--- config.mk ---
export PLATFORM = ihp-sg13g2
export DESIGN_NAME = router_fifo
export DESIGN_NICKNAME = d
export VERILOG_FILES = /design/src/rtl/router_fifo.sv
export SDC_FILE = /design/constraint.sdc
export NUM_CORES = 1
export LEC_CHECK = 0
export BUFFER_PORTS_ARGS = -buffer_cell sg13g2_buf_1
export CAP_MARGIN = 10
export CORE_UTILIZATION = 40
export CTS_CLUSTER_SIZE = 6
export DETAILED_ROUTE_END_ITERATION = 8
export PLACE_DENSITY = 0.65
export SLEW_MARGIN = 5
export SYNTH_ARGS = -nofsm -noshare
export SYNTH_HDL_FRONTEND = slang
export SYNTH_SLANG_ARGS = --single-unit
--- constraint.sdc ---
create_clock -name clock -period 2.83 [get_ports clock]
set_clock_uncertainty 0.1 [all_clocks]
set_input_delay 0.1415 -clock clock [delete_from_list [all_inputs] [get_ports clock]]
set_output_delay 0.1415 -clock clock [all_outputs]
set_load 0.1 [all_outputs]
--- src/rtl/router_fifo.sv ---
// rtl/router_fifo.sv - per-destination output packet buffer of the 1x3 router
// Optional sticky ovf_err/udf_err flags are built when ROUTER_FIFO_ERR_EN is defined.
module router_fifo #(
  parameter int DEPTH = 16,
  parameter int WIDTH = 8
) (
  input  logic             clock,
  input  logic             resetn,
  input  logic             soft_reset,
  input  logic             write_enb,
  input  logic             read_enb,
  input  logic             lfd_state,
  input  logic [WIDTH-1:0] data_in,
  output logic [WIDTH-1:0] data_out,
  output logic             full,
  output logic             empty
`ifdef ROUTER_FIFO_ERR_EN
  ,
  output logic             ovf_err,
  output logic             udf_err
`endif
);

  localparam int AW = $clog2(DEPTH);

  logic [WIDTH:0] mem [DEPTH];
  logic [AW:0]    wr_ptr;
  logic [AW:0]    rd_ptr;
  logic [6:0]     pkt_cnt;
  logic           do_wr;
  logic           do_rd;
  logic [WIDTH:0] rd_entry;

  assign empty    = (wr_ptr == rd_ptr);
  assign full     = (wr_ptr[AW-1:0] == rd_ptr[AW-1:0]) && (wr_ptr[AW] != rd_ptr[AW]);
  // soft_reset wins over both ports, so neither pointer may move in a flush cycle
  assign do_wr    = write_enb && !full && !soft_reset;
  assign do_rd    = read_enb && !empty && !soft_reset;
  assign rd_entry = mem[rd_ptr[AW-1:0]];

  always_ff @(posedge clock) begin
    if (do_wr) begin
      mem[wr_ptr[AW-1:0]] <= {lfd_state, data_in};
    end
  end

  always_ff @(posedge clock or negedge resetn) begin
    if (!resetn) begin
      wr_ptr <= '0;
      rd_ptr <= '0;
    end else if (soft_reset) begin
      wr_ptr <= '0;
      rd_ptr <= '0;
    end else begin
      if (do_wr) wr_ptr <= wr_ptr + {{AW{1'b0}}, 1'b1};
      if (do_rd) rd_ptr <= rd_ptr + {{AW{1'b0}}, 1'b1};
    end
  end

  // Header bits [7:2] carry payload length; the +1 accounts for the parity byte
  always_ff @(posedge clock or negedge resetn) begin
    if (!resetn) begin
      pkt_cnt <= '0;
    end else if (soft_reset) begin
      pkt_cnt <= '0;
    end else if (do_rd) begin
      if (rd_entry[WIDTH]) begin
        pkt_cnt <= {1'b0, rd_entry[7:2]} + 7'd1;
      end else if (pkt_cnt != 7'd0) begin
        pkt_cnt <= pkt_cnt - 7'd1;
      end
    end
  end

  always_ff @(posedge clock or negedge resetn) begin
    if (!resetn) begin
      data_out <= '0;
    end else if (soft_reset) begin
      data_out <= '0;
    end else if (do_rd) begin
      data_out <= rd_entry[WIDTH-1:0];
    end else if (pkt_cnt == 7'd0) begin
      data_out <= '0;
    end
  end

`ifdef ROUTER_FIFO_ERR_EN
  always_ff @(posedge clock or negedge resetn) begin
    if (!resetn) begin
      ovf_err <= 1'b0;
      udf_err <= 1'b0;
    end else if (soft_reset) begin
      ovf_err <= 1'b0;
      udf_err <= 1'b0;
    end else begin
      if (write_enb && full) ovf_err <= 1'b1;
      if (read_enb && empty) udf_err <= 1'b1;
    end
  end
`endif

endmodule

==> Word-level counts from Yosys, hierarchy flattened <==
Memory sizes are Yosys's and may differ from the RTL's.
Index checks and enable logic that the tools add are counted.
{ "totals": {"reg_bits": 25, "latchBits": 0, "mem_bits_rw": 144, "mem_bits_ro": 0, "input_bits": 14, "elab_cells": 40, "memories": 1} }
{ "op_classes": {"addsub": 4, "multipliers": 0, "n_div": 0, "order_cmp": 0, "n_eq_ne": 3, "shift": 0, "muxes": 13, "bitwise_logic": 0, "reduce_logical": 15} }
{ "memory_table": {"columns": ["name", "words", "word_bits", "read_ports", "rd_ports_with_merged_regs", "write_ports", "line_no", "rtl"], "rows": [
  ["mem", 16, 9, 1, 0, 1, "26", "logic [WIDTH:0] mem [DEPTH];"]
]} }
{ "op_table": {"columns": ["op", "count"], "rows": [
  ["7-bit two-way mux", 4],
  ["8-bit two-way mux", 3],
  ["5-bit two-way mux", 4],
  ["5-bit by 1-bit adder with 5-bit output, second input constant", 2],
  ["6-bit by 1-bit adder with 7-bit output, second input constant", 1],
  ["7-bit logical NOT", 1],
  ["7-bit nonzero test", 1],
  ["7-bit by 1-bit subtractor with 7-bit output, second input constant", 1],
  ["3-bit nonzero test", 2],
  ["5-bit equality test", 1],
  ["1-bit logical AND", 5],
  ["4-bit equality test", 1],
  ["2-bit nonzero test", 2],
  ["1-bit logical NOT", 3],
  ["1-bit two-way mux", 2],
  ["2-bit AND reduction", 1],
  ["1-bit inequality test", 1]
]} }

==> Logic depth before layout (Yosys ltp) <==
Gate-level depths: netlist of run 1.
{ "depth": {"depth_word": 7, "mapped_depth": 10} }

==> Worst setup path after synthesis of run 1 <==
OpenSTA, ideal clock, no wires.
{ "synth_timing": {"path_kind": "reg-to-reg", "from": "register rd_ptr[0]", "to": "memory mem[14][8] in the netlist's numbering", "setup_time_ps": 122, "t_arrival_ps": 1536, "slack_ps": 1072, "path_stages_with_launch": 10, "path_buffers": 2, "period_less_slack_ps": 1758, "cell_sequence": "dfrbpq_1 > buf_16 > xnor2_1 > nand4_1 > nor2_2 > nor4_1 > and2_1 > nand3_1 > buf_4 > mux2_1"} }
{ "synth_between": {"elab_chain_cells": 7} }
{ "synth_rtl": {"columns": ["element", "line_no", "rtl"], "rows": [
  ["start: declaration", "28", "logic [AW:0] rd_ptr;"],
  ["start signal: assignment", "56", "if (do_rd) rd_ptr <= rd_ptr + {{AW{1'b0}}, 1'b1};"],
  ["4-bit equality test", "35", "assign full = (wr_ptr[AW-1:0] == rd_ptr[AW-1:0]) && (wr_ptr[AW] != rd_ptr[AW]);"],
  ["1-bit logical AND", "35", null],
  ["via full", "15", "output logic full,"],
  ["1-bit logical NOT", "37", "assign do_wr = write_enb && !full && !soft_reset;"],
  ["1-bit logical AND (2 in a row)", "37", null],
  ["1-bit two-way mux", "42", "if (do_wr) begin"],
  ["1-bit two-way mux (implied by the code)", "43", "mem[wr_ptr[AW-1:0]] <= {lfd_state, data_in};"],
  ["end: declaration", "26", null]
]} }
The timed path passes the listed nets, and every way through them passes these cells.

==> Worst setup path after layout of run 1 <==
{ "layout_timing": {"from": "register rd_ptr[0]", "to": "register pkt_cnt[3]"} }
{ "layout_between": {"elab_chain_cells": 6, "elab_cells_between_ends": 12, "classes_between": "add/sub: 1; eq/ne: 1; mux: 3; reduce/logical: 6; memory: 1"} }
{ "layout_rtl": {"columns": ["element", "line_no", "rtl"], "rows": [
  ["parallel branches: the longest is 6 deep, another holds memory 16 x 9 bit", null, null],
  ["end signal: assignment", "68", "pkt_cnt <= {1'b0, rd_entry[7:2]} + 7'd1;"],
  ["end signal: assignment", "70", "pkt_cnt <= pkt_cnt - 7'd1;"],
  ["end: declaration", "29", "logic [6:0] pkt_cnt;"]
]} }
Several ways; the timed one is not identified. The select of a mux whose other input is x is not followed.
A chain may end at the register's enable or synchronous reset.

==> summary.txt, run 1 <==
n_taps -> 0
Die Wd -> 229 um
largest net degree at the start of global routing -> 17
post-synth top area cell -> dfrbpq_1
result of the run -> finished, violations left
Cell Count, Final, Fillers Out -> 864
Antenna Cells -> 0
total grt overflow -> 0
RSZ-0062 raised after global routing -> no
post-synthesis sequential area ratio -> 54.8%
number of global-route vias before repair -> 5551
total I/O pin count -> 24
dominant cells by area after synthesis -> dfrbpq_1, mux2_1, mux4_1
area of the multi-input gates -> 5980 sq um
vias per cell -> 5.99
Setup Viol. Count Final -> 0
CTS tree -> done
Worst setup SP type -> flip-flop
die span in y -> 229 um
setup TNS -> 0 ps
Rel. slew slack -> 78.1%
Clock Latency Late Sink -> 370 ps
Max FO, Critical Path -> 8
number of port buffers -> 23
drt drc -> 0
cts bufs inserted -> 49
unique cell type count in the Yosys netlist -> 35
H-tree Lvls -> 5
Post-Syn Instances -> 626
first-pass GRT wire length -> 40100 um
Final Max Slew Viols -> 0
Post-Place Worst Slack -> 653 ps
Fill cells -> 2075
share of cells above drive strength 1 -> 7.29%
Sinks on Clock Net -> 169
clk buf depth -> 3
max-fanout violation count -> 1
CTS root buf -> buf_8
maximum vdd drop -> 0.00481 V
Worst Tran Pin Value -> 549 ps
Tcrit/Tclk final -> 75.9%
GRT Overall Usage -> 6.85%
initial antenna violation count -> 0
via count -> 5172
dpl cells -> 795
synthesized area -> 15100 sq um
mean post-synth cell area -> 24.1 sq um
GPL Wtd Cong -> 0.443
Rows -> 51
Worst Hold Class -> in -> reg
Starting Density -> 40.4%
clock-pin slew of the registers on the worst-case setup and hold paths -> 30 ps
Syn. warnings -> 1
Post-DRT Antenna Nets -> 0
final wirelength -> 26300 um
Worst Setup Slack, final -> 682 ps
critical path class -> reg -> reg
violated checks -> fanout limit
FF+latch area -> 8280 sq um
Synth top area share -> 54.8%
Final #Nets -> 871
element type at the critical path end -> flip-flop
post_cts resized -> 0
DR pass1 iterations -> 4
Synth Register Bits -> 169
Final Hold Viols -> 0
fmax -> 465 MHz
Top FF cell, synth -> dfrbpq_1
drt wl/cell -> 30.4 um
Arrival @ worst endpoint -> 2290 ps
Starting DRT DRC Count -> 199
Area Growth Syn to Fin -> 17.5%
maxcap violations -> 0
post-layout min period -> 2150 ps
WP data required -> 2970 ps
final design utilization -> 47.5%
hpwl dp -> 18900 um
die area -> 52600 sq um
core area -> 37400 sq um
Cell Pwr Density -> 397 nW/um^2
LEAKAGE -> 1340 nW
## state kept, by name, indices dropped and copies added, names as in the netlist
| register | count |
|---|---|
| data_out | 8 |
| rd_ptr | 5 |
| pkt_cnt | 7 |
| wr_ptr | 5 |
| mem | 144 |
## worst max-delay path, stage by stage (launching register included)
cell and delay [ps]:
dfrbpq_1 240, buf_1 360, buf_1 380, mux4_1 340, and4_1 120, a21o_1 130
nor2_2 130, or4_1 130, nand3_1 80
## placed cells by master, fill, tap and decap left out, drive strengths merged
| master | Yosys | final |
|---|---|---|
| nand2 | 21 | 21 |
| nand4 | 4 | 4 |
| nand3 | 14 | 14 |
| nand2b | 6 | 6 |
| nor4 | 2 | 2 |
| or4 | 4 | 4 |
| nor3 | 9 | 9 |
| nor2 | 38 | 38 |
| mux4 | 34 | 34 |
| a22oi | 14 | 14 |
| mux2 | 155 | 155 |
| o21ai | 17 | 17 |
| a21oi | 9 | 9 |
| or3 | 4 | 4 |
| and4 | 3 | 3 |
| dfrbpq | 169 | 169 |
| buf | 59 | 134 |
| xor2 | 5 | 5 |
| nor2b | 10 | 10 |
| a21o | 4 | 4 |
| dlygate4sd3 | 0 | 11 |
| tiehi | 1 | 144 |
| xnor2 | 13 | 13 |
| or2 | 8 | 8 |
| inv | 17 | 26 |
| and2 | 6 | 6 |
## metrics by stage
stage	cell area (sq um)	total power [mW]	hold slack (ps)
floorplan	16100	4.47	139
global route	17800	7.27	15.8
detailed placement	16000	4.60	194
CTS	17800	7.08	17.1
global placement	16000	4.59	191
finish	17800	7.05	34.1
## final timing paths
path / start / endpoint / slack [ps] / depth (start not counted)
max: rd_ptr[0] / pkt_cnt[3] / 680 / 8
min: data_in[0] / mem[7][0] / 30 / 3
max reg2reg: rd_ptr[0] / pkt_cnt[3] / 680 / 8
min reg2reg: data_out[5] / data_out[5] / 200 / 2
max in group asynchronous: resetn / wr_ptr[3] / 1770 / 4
min in group asynchronous: resetn / pkt_cnt[5] / 290 / 2
## cells in the mapped netlist (2+ instances only)
cell type / instances
or3_1: 4
a21oi_2: 2
xor2_1: 5
a22oi_1: 14
nor3_1: 8
buf_1: 22
dfrbpq_1: 169
nor2_2: 4
nand3_1: 14
buf_4: 20
and4_1: 2
and2_1: 6
nand4_1: 4
nor4_1: 2
nor2_1: 34
xnor2_1: 13
a21oi_1: 7
mux4_1: 34
buf_2: 10
buf_8: 5
or2_1: 8
nand2_2: 2
or4_1: 4
o21ai_1: 17
buf_16: 2
inv_1: 16
a21o_1: 4
nand2_1: 19
nand2b_1: 6
nor2b_1: 10
mux2_1: 155
## metal layers
| layer | up-vias | wire length, um | GRT usage, % |
|---|---|---|---|
| Metal5 | - | 15 | 0 |
| Metal1 | 2730 | - | - |
| Metal3 | 72 | 12300 | 11.7 |
| Metal4 | 6 | 293 | 0 |
| Metal2 | 2364 | 13600 | 16.1 |
## cell families after synthesis
family | synth area share [%]
muxes | 27.2
DFF | 54.8
and+or+nand+nor | 7.66
buffers and inverters | 5.59
AOI/OAI and AO/OA | 2.98
xor gates and xnor gates | 1.73
other | 0.0480
## layout make-up
cell class                 instances  area share [%]
clock buffer                      49            8.47
inverter                          17           0.532
sequential                       169            46.6
clock inverter                     9           0.276
multi-input combinational        380            33.7
timing repair buffer              96            4.52
tie                              144            5.89
## repair_timing
item                                   CTS  global route
setup buffers                            0             0
hold buffers                            11             0
endpoints found under the hold margin   29             0
## power breakdown
group,switching [mW],internal [mW]
Combinational,0.468,0.494
Sequential,0.0853,3.54
Clock,0.782,1.69
Total,1.34,5.72
No activity file was read; power rests on OpenSTA's default activity.
==> run 2: changes to the inputs <==
- ABC_AREA: default -> 1
- PLACE_DENSITY: 0.65 -> 0.67
- clock period: 2.83 -> 1.92 ns (I/O delays scaled with it)
==> run 2 against run 1 <==
The flow still finishes with violations (fanout limit). Largest power group unchanged. Hold slack worse by 7.0 ps. Final area up 5.4%. Register-to-register slack worse by 520 ps. Synthesized cell count up 60%. Critical path type unchanged. Clock-buffer cell count unchanged. Non-clock buffer count up 65. First-iteration DRC count up 78%. Via count up 40%. Combinational power up 44%. Critical path depth up 6. Critical endpoint is now pkt_cnt[2]. Sequential cell count unchanged.
==> summary.txt, run 2 <==
clk buf depth -> 3 (unchanged)
result of the run -> finished, violations left
Post-Syn Instances -> 1000 (+60%)
most frequent cells in the layout -> nand2_1, o21ai_1, dfrbpq_1, tiehi, buf_1
post-synth top area cell -> dfrbpq_1
Rows -> 51 (unchanged)
core area -> 37900 sq um (+1.5%)
origin of the worst min-delay path -> data_in[0]
Cell Pwr Density -> 556 nW/um^2 (+40%)
DR pass1 iterations -> 5 (+1)
violated checks -> fanout limit
R2R setup slack -> 160 ps (-520 ps)
critical-path cell list -> buf_2 > inv_1 > buf_1 > buf_1 > a21oi_1 > nand3_1 > nand2_1 > nor2b_1 > nor2_1 > nor2_1 > nor2_1 > o21ai_1 > nand3_1 > nand2_1
Post-Place Worst Slack -> 90.9 ps (-563 ps)
crit path launch -> rd_ptr[2]
Synth top area share -> 53.3% (-1.5 points)
Worst setup SP type -> flip-flop
top-count cell post-synth -> nand2_1
crit path max-delay cell type -> dfrbpq_1
Final Hold Viols -> 0 (unchanged)
LEAKAGE -> 1290 nW (-3.4%)
Max FO, Critical Path -> 7 (-1)
Most common cell on crit path -> nor2_1
Final Max Slew Viols -> 0 (unchanged)
Antenna Cells -> 0 (unchanged)
Arrival @ worst endpoint -> 1910 ps (-380 ps)
post-layout min period -> 1760 ps (-386 ps)
Area Growth Syn to Fin -> 20.3%
total grt overflow -> 0 (unchanged)
Top FF cell, synth -> dfrbpq_1
unique cell type count in the Yosys netlist -> 27 (-23%)
top cells by count, synth -> nand2_1, o21ai_1, dfrbpq_1
mean post-synth cell area -> 15.5 sq um (-36%)
Final #Nets -> 1299 (+49%)
GRT Overall Usage -> 7.56% (+0.71 points)
Starting Density -> 41.0% (+0.56 points)
Syn. warnings -> 1 (unchanged)
Synth Register Bits -> 169 (unchanged)
element type at the critical path end -> flip-flop
post-synthesis sequential area ratio -> 53.3% (-1.5 points)
fmax -> 567 MHz (+22%)
most common cell after layout, fill and taps aside -> nand2_1
final wirelength -> 30200 um (+15%)
worst path bufs/invs -> 4 (+2)
WP data required -> 2070 ps (-900 ps)
Post-DRT Antenna Nets -> 0 (unchanged)
Cell Count, Final, Fillers Out -> 1292 (+50%)
Tcrit/Tclk final -> 91.8% (+16 points)
Worst path max stage delay -> 220 ps (-160 ps)
drt drc -> 0 (unchanged)
maximum vdd drop -> 0.0109 V (+130%)
cts bufs inserted -> 49 (unchanged)
FF-to-FF Start -> rd_ptr[2]
CTS tree -> done
H-tree Lvls -> 5 (unchanged)
critical path class -> reg -> reg
Starting DRT DRC Count -> 354 (+78%)
clock-pin slew of the registers on the worst-case setup and hold paths -> 30 ps (about the same)
first-pass GRT wire length -> 47800 um (+19%)
hpwl dp -> 23100 um (+22%)
initial antenna violation count -> 0 (unchanged)
vias per cell -> 5.59 (-6.6%)
delay-heaviest family, CP -> buffers and inverters
setup TNS -> 0 ps (unchanged)
Worst Hold Class -> in -> reg
synthesized area -> 15500 sq um (+2.9%)
number of port buffers -> 23 (unchanged)
Clock Latency Late Sink -> 380 ps (about the same)
drt wl/cell -> 23.4 um (-23%)
Rel. slew slack -> 83.0% (+4.9 points)
via count -> 7222 (+40%)
max-fanout violation count -> 1 (unchanged)
maxcap violations -> 0 (unchanged)
Worst Tran Pin Value -> 425 ps (-124 ps)
Worst Setup Slack, final -> 158 ps (-524 ps)
RSZ-0062 raised after global routing -> yes
final total power -> 10.4 mW (+47%)
CTS root buf -> buf_8
total I/O pin count -> 24 (unchanged)
share of cells above drive strength 1 -> 9.13% (+1.8 points)
Setup Viol. Count Final -> 0 (unchanged)
Fill cells -> 2258 (+8.8%)
largest net degree at the start of global routing -> 17 (unchanged)
FF+latch area -> 8280 sq um (about the same)
dpl cells -> 1219 (+53%)
dominant cells by area after synthesis -> dfrbpq_1, nand2_1, o21ai_1
die area -> 53900 sq um (+2.4%)
n_taps -> 0 (unchanged)
max reg flops -> 144 (unchanged)
area of the multi-input gates -> 6020 sq um (+0.76%)
GPL Wtd Cong -> 0.448 (+1.2%)
die span in y -> 232 um (+1.2%)
number of global-route vias before repair -> 7516 (+35%)
Die Wd -> 232 um (+1.2%)
Sinks on Clock Net -> 169 (unchanged)
-- run 2: cell types whose count changed after synthesis, moves of 13 or more --
cell	previous run	this run
a21oi_1	7	34
buf_4	20	33
inv_1	16	49
mux2_1	155	0
mux4_1	34	0
nand2_1	19	257
nand2b_1	6	62
nand3_1	14	87
o21ai_1	17	174
-- run 2: kinds of logic (layout without fill, tap and decap cells) --
kind of cell / after synthesis / count (layout) / share of synthesized area [%]
other: 1 / 144 / 0.0467
XOR/XNOR: 7 / 7 / 0.654
AND/OR/NAND/NOR: 480 / 480 / 25.0
buffers and inverters: 125 / 274 / 8.17
AO/OA/AOI/OAI: 218 / 218 / 12.8
flip-flops: 169 / 169 / 53.3
-- run 2: layer usage --
metal | vias up | routed length, um | share of wire (%) | GRT usage [%]
Metal1 | 3821 | - | - | -
Metal2 | 3238 | 15200 | 50 | 18.0
Metal3 | 163 | 13800 | 46 | 12.8
Metal4 | 0 | 1210 | 4.0 | 0
Metal5 | - | 0 | 0 | 0
-- run 2: tightest hold or removal path, delay by kind of cell --
family	cells	cell delay, ps
buffers and inverters	3	270
AOI/OAI and AO/OA	1	100
-- run 2: repair_timing --
item / 4_1_cts / 5_1_grt
setup buffers: 0 / 2
setup endpoints to repair: 0 / 101
gates resized for setup: 0 / 14
hold buffers: 13 / 0
hold endpoints to repair: 38 / 0
-- run 2: path summary, 6_finish.rpt --
kind,to,cells after the start
min in group asynchronous,rd_ptr[4],2
setup reg to reg,pkt_cnt[2],14
setup / recovery,pkt_cnt[2],14
max in group asynchronous,pkt_cnt[2],3
hold / removal,mem[6][0],4
hold reg to reg,mem[0][1],2
-- run 2: final cells by class --
class	count	area share (%)
tie	144	5.59
inverter	55	1.70
sequential	169	44.3
clock buffer	49	8.04
multi-input combinational	705	32.2
timing repair buffer	161	7.93
clock inverter	9	0.262
-- run 2: power by group --
part,switching [mW],internal [mW],total (mW)
clock,1.18,2.48,3.67
sequential,0.122,5.22,5.34
combinational,0.906,0.484,1.39
total,2.21,8.19,10.4
-- run 2: metrics by stage --
step / instance area [sq um] / utilization (%) / hold WS (ps)
floorplan: 16600 / - / 54.7
global placement: 16900 / 44.4 / 174
detailed placement: 16900 / 44.4 / 179
CTS: 18600 / 49.1 / 14.7
global route: 18700 / 49.3 / 44.7
finish: 18700 / 49.3 / 27.1
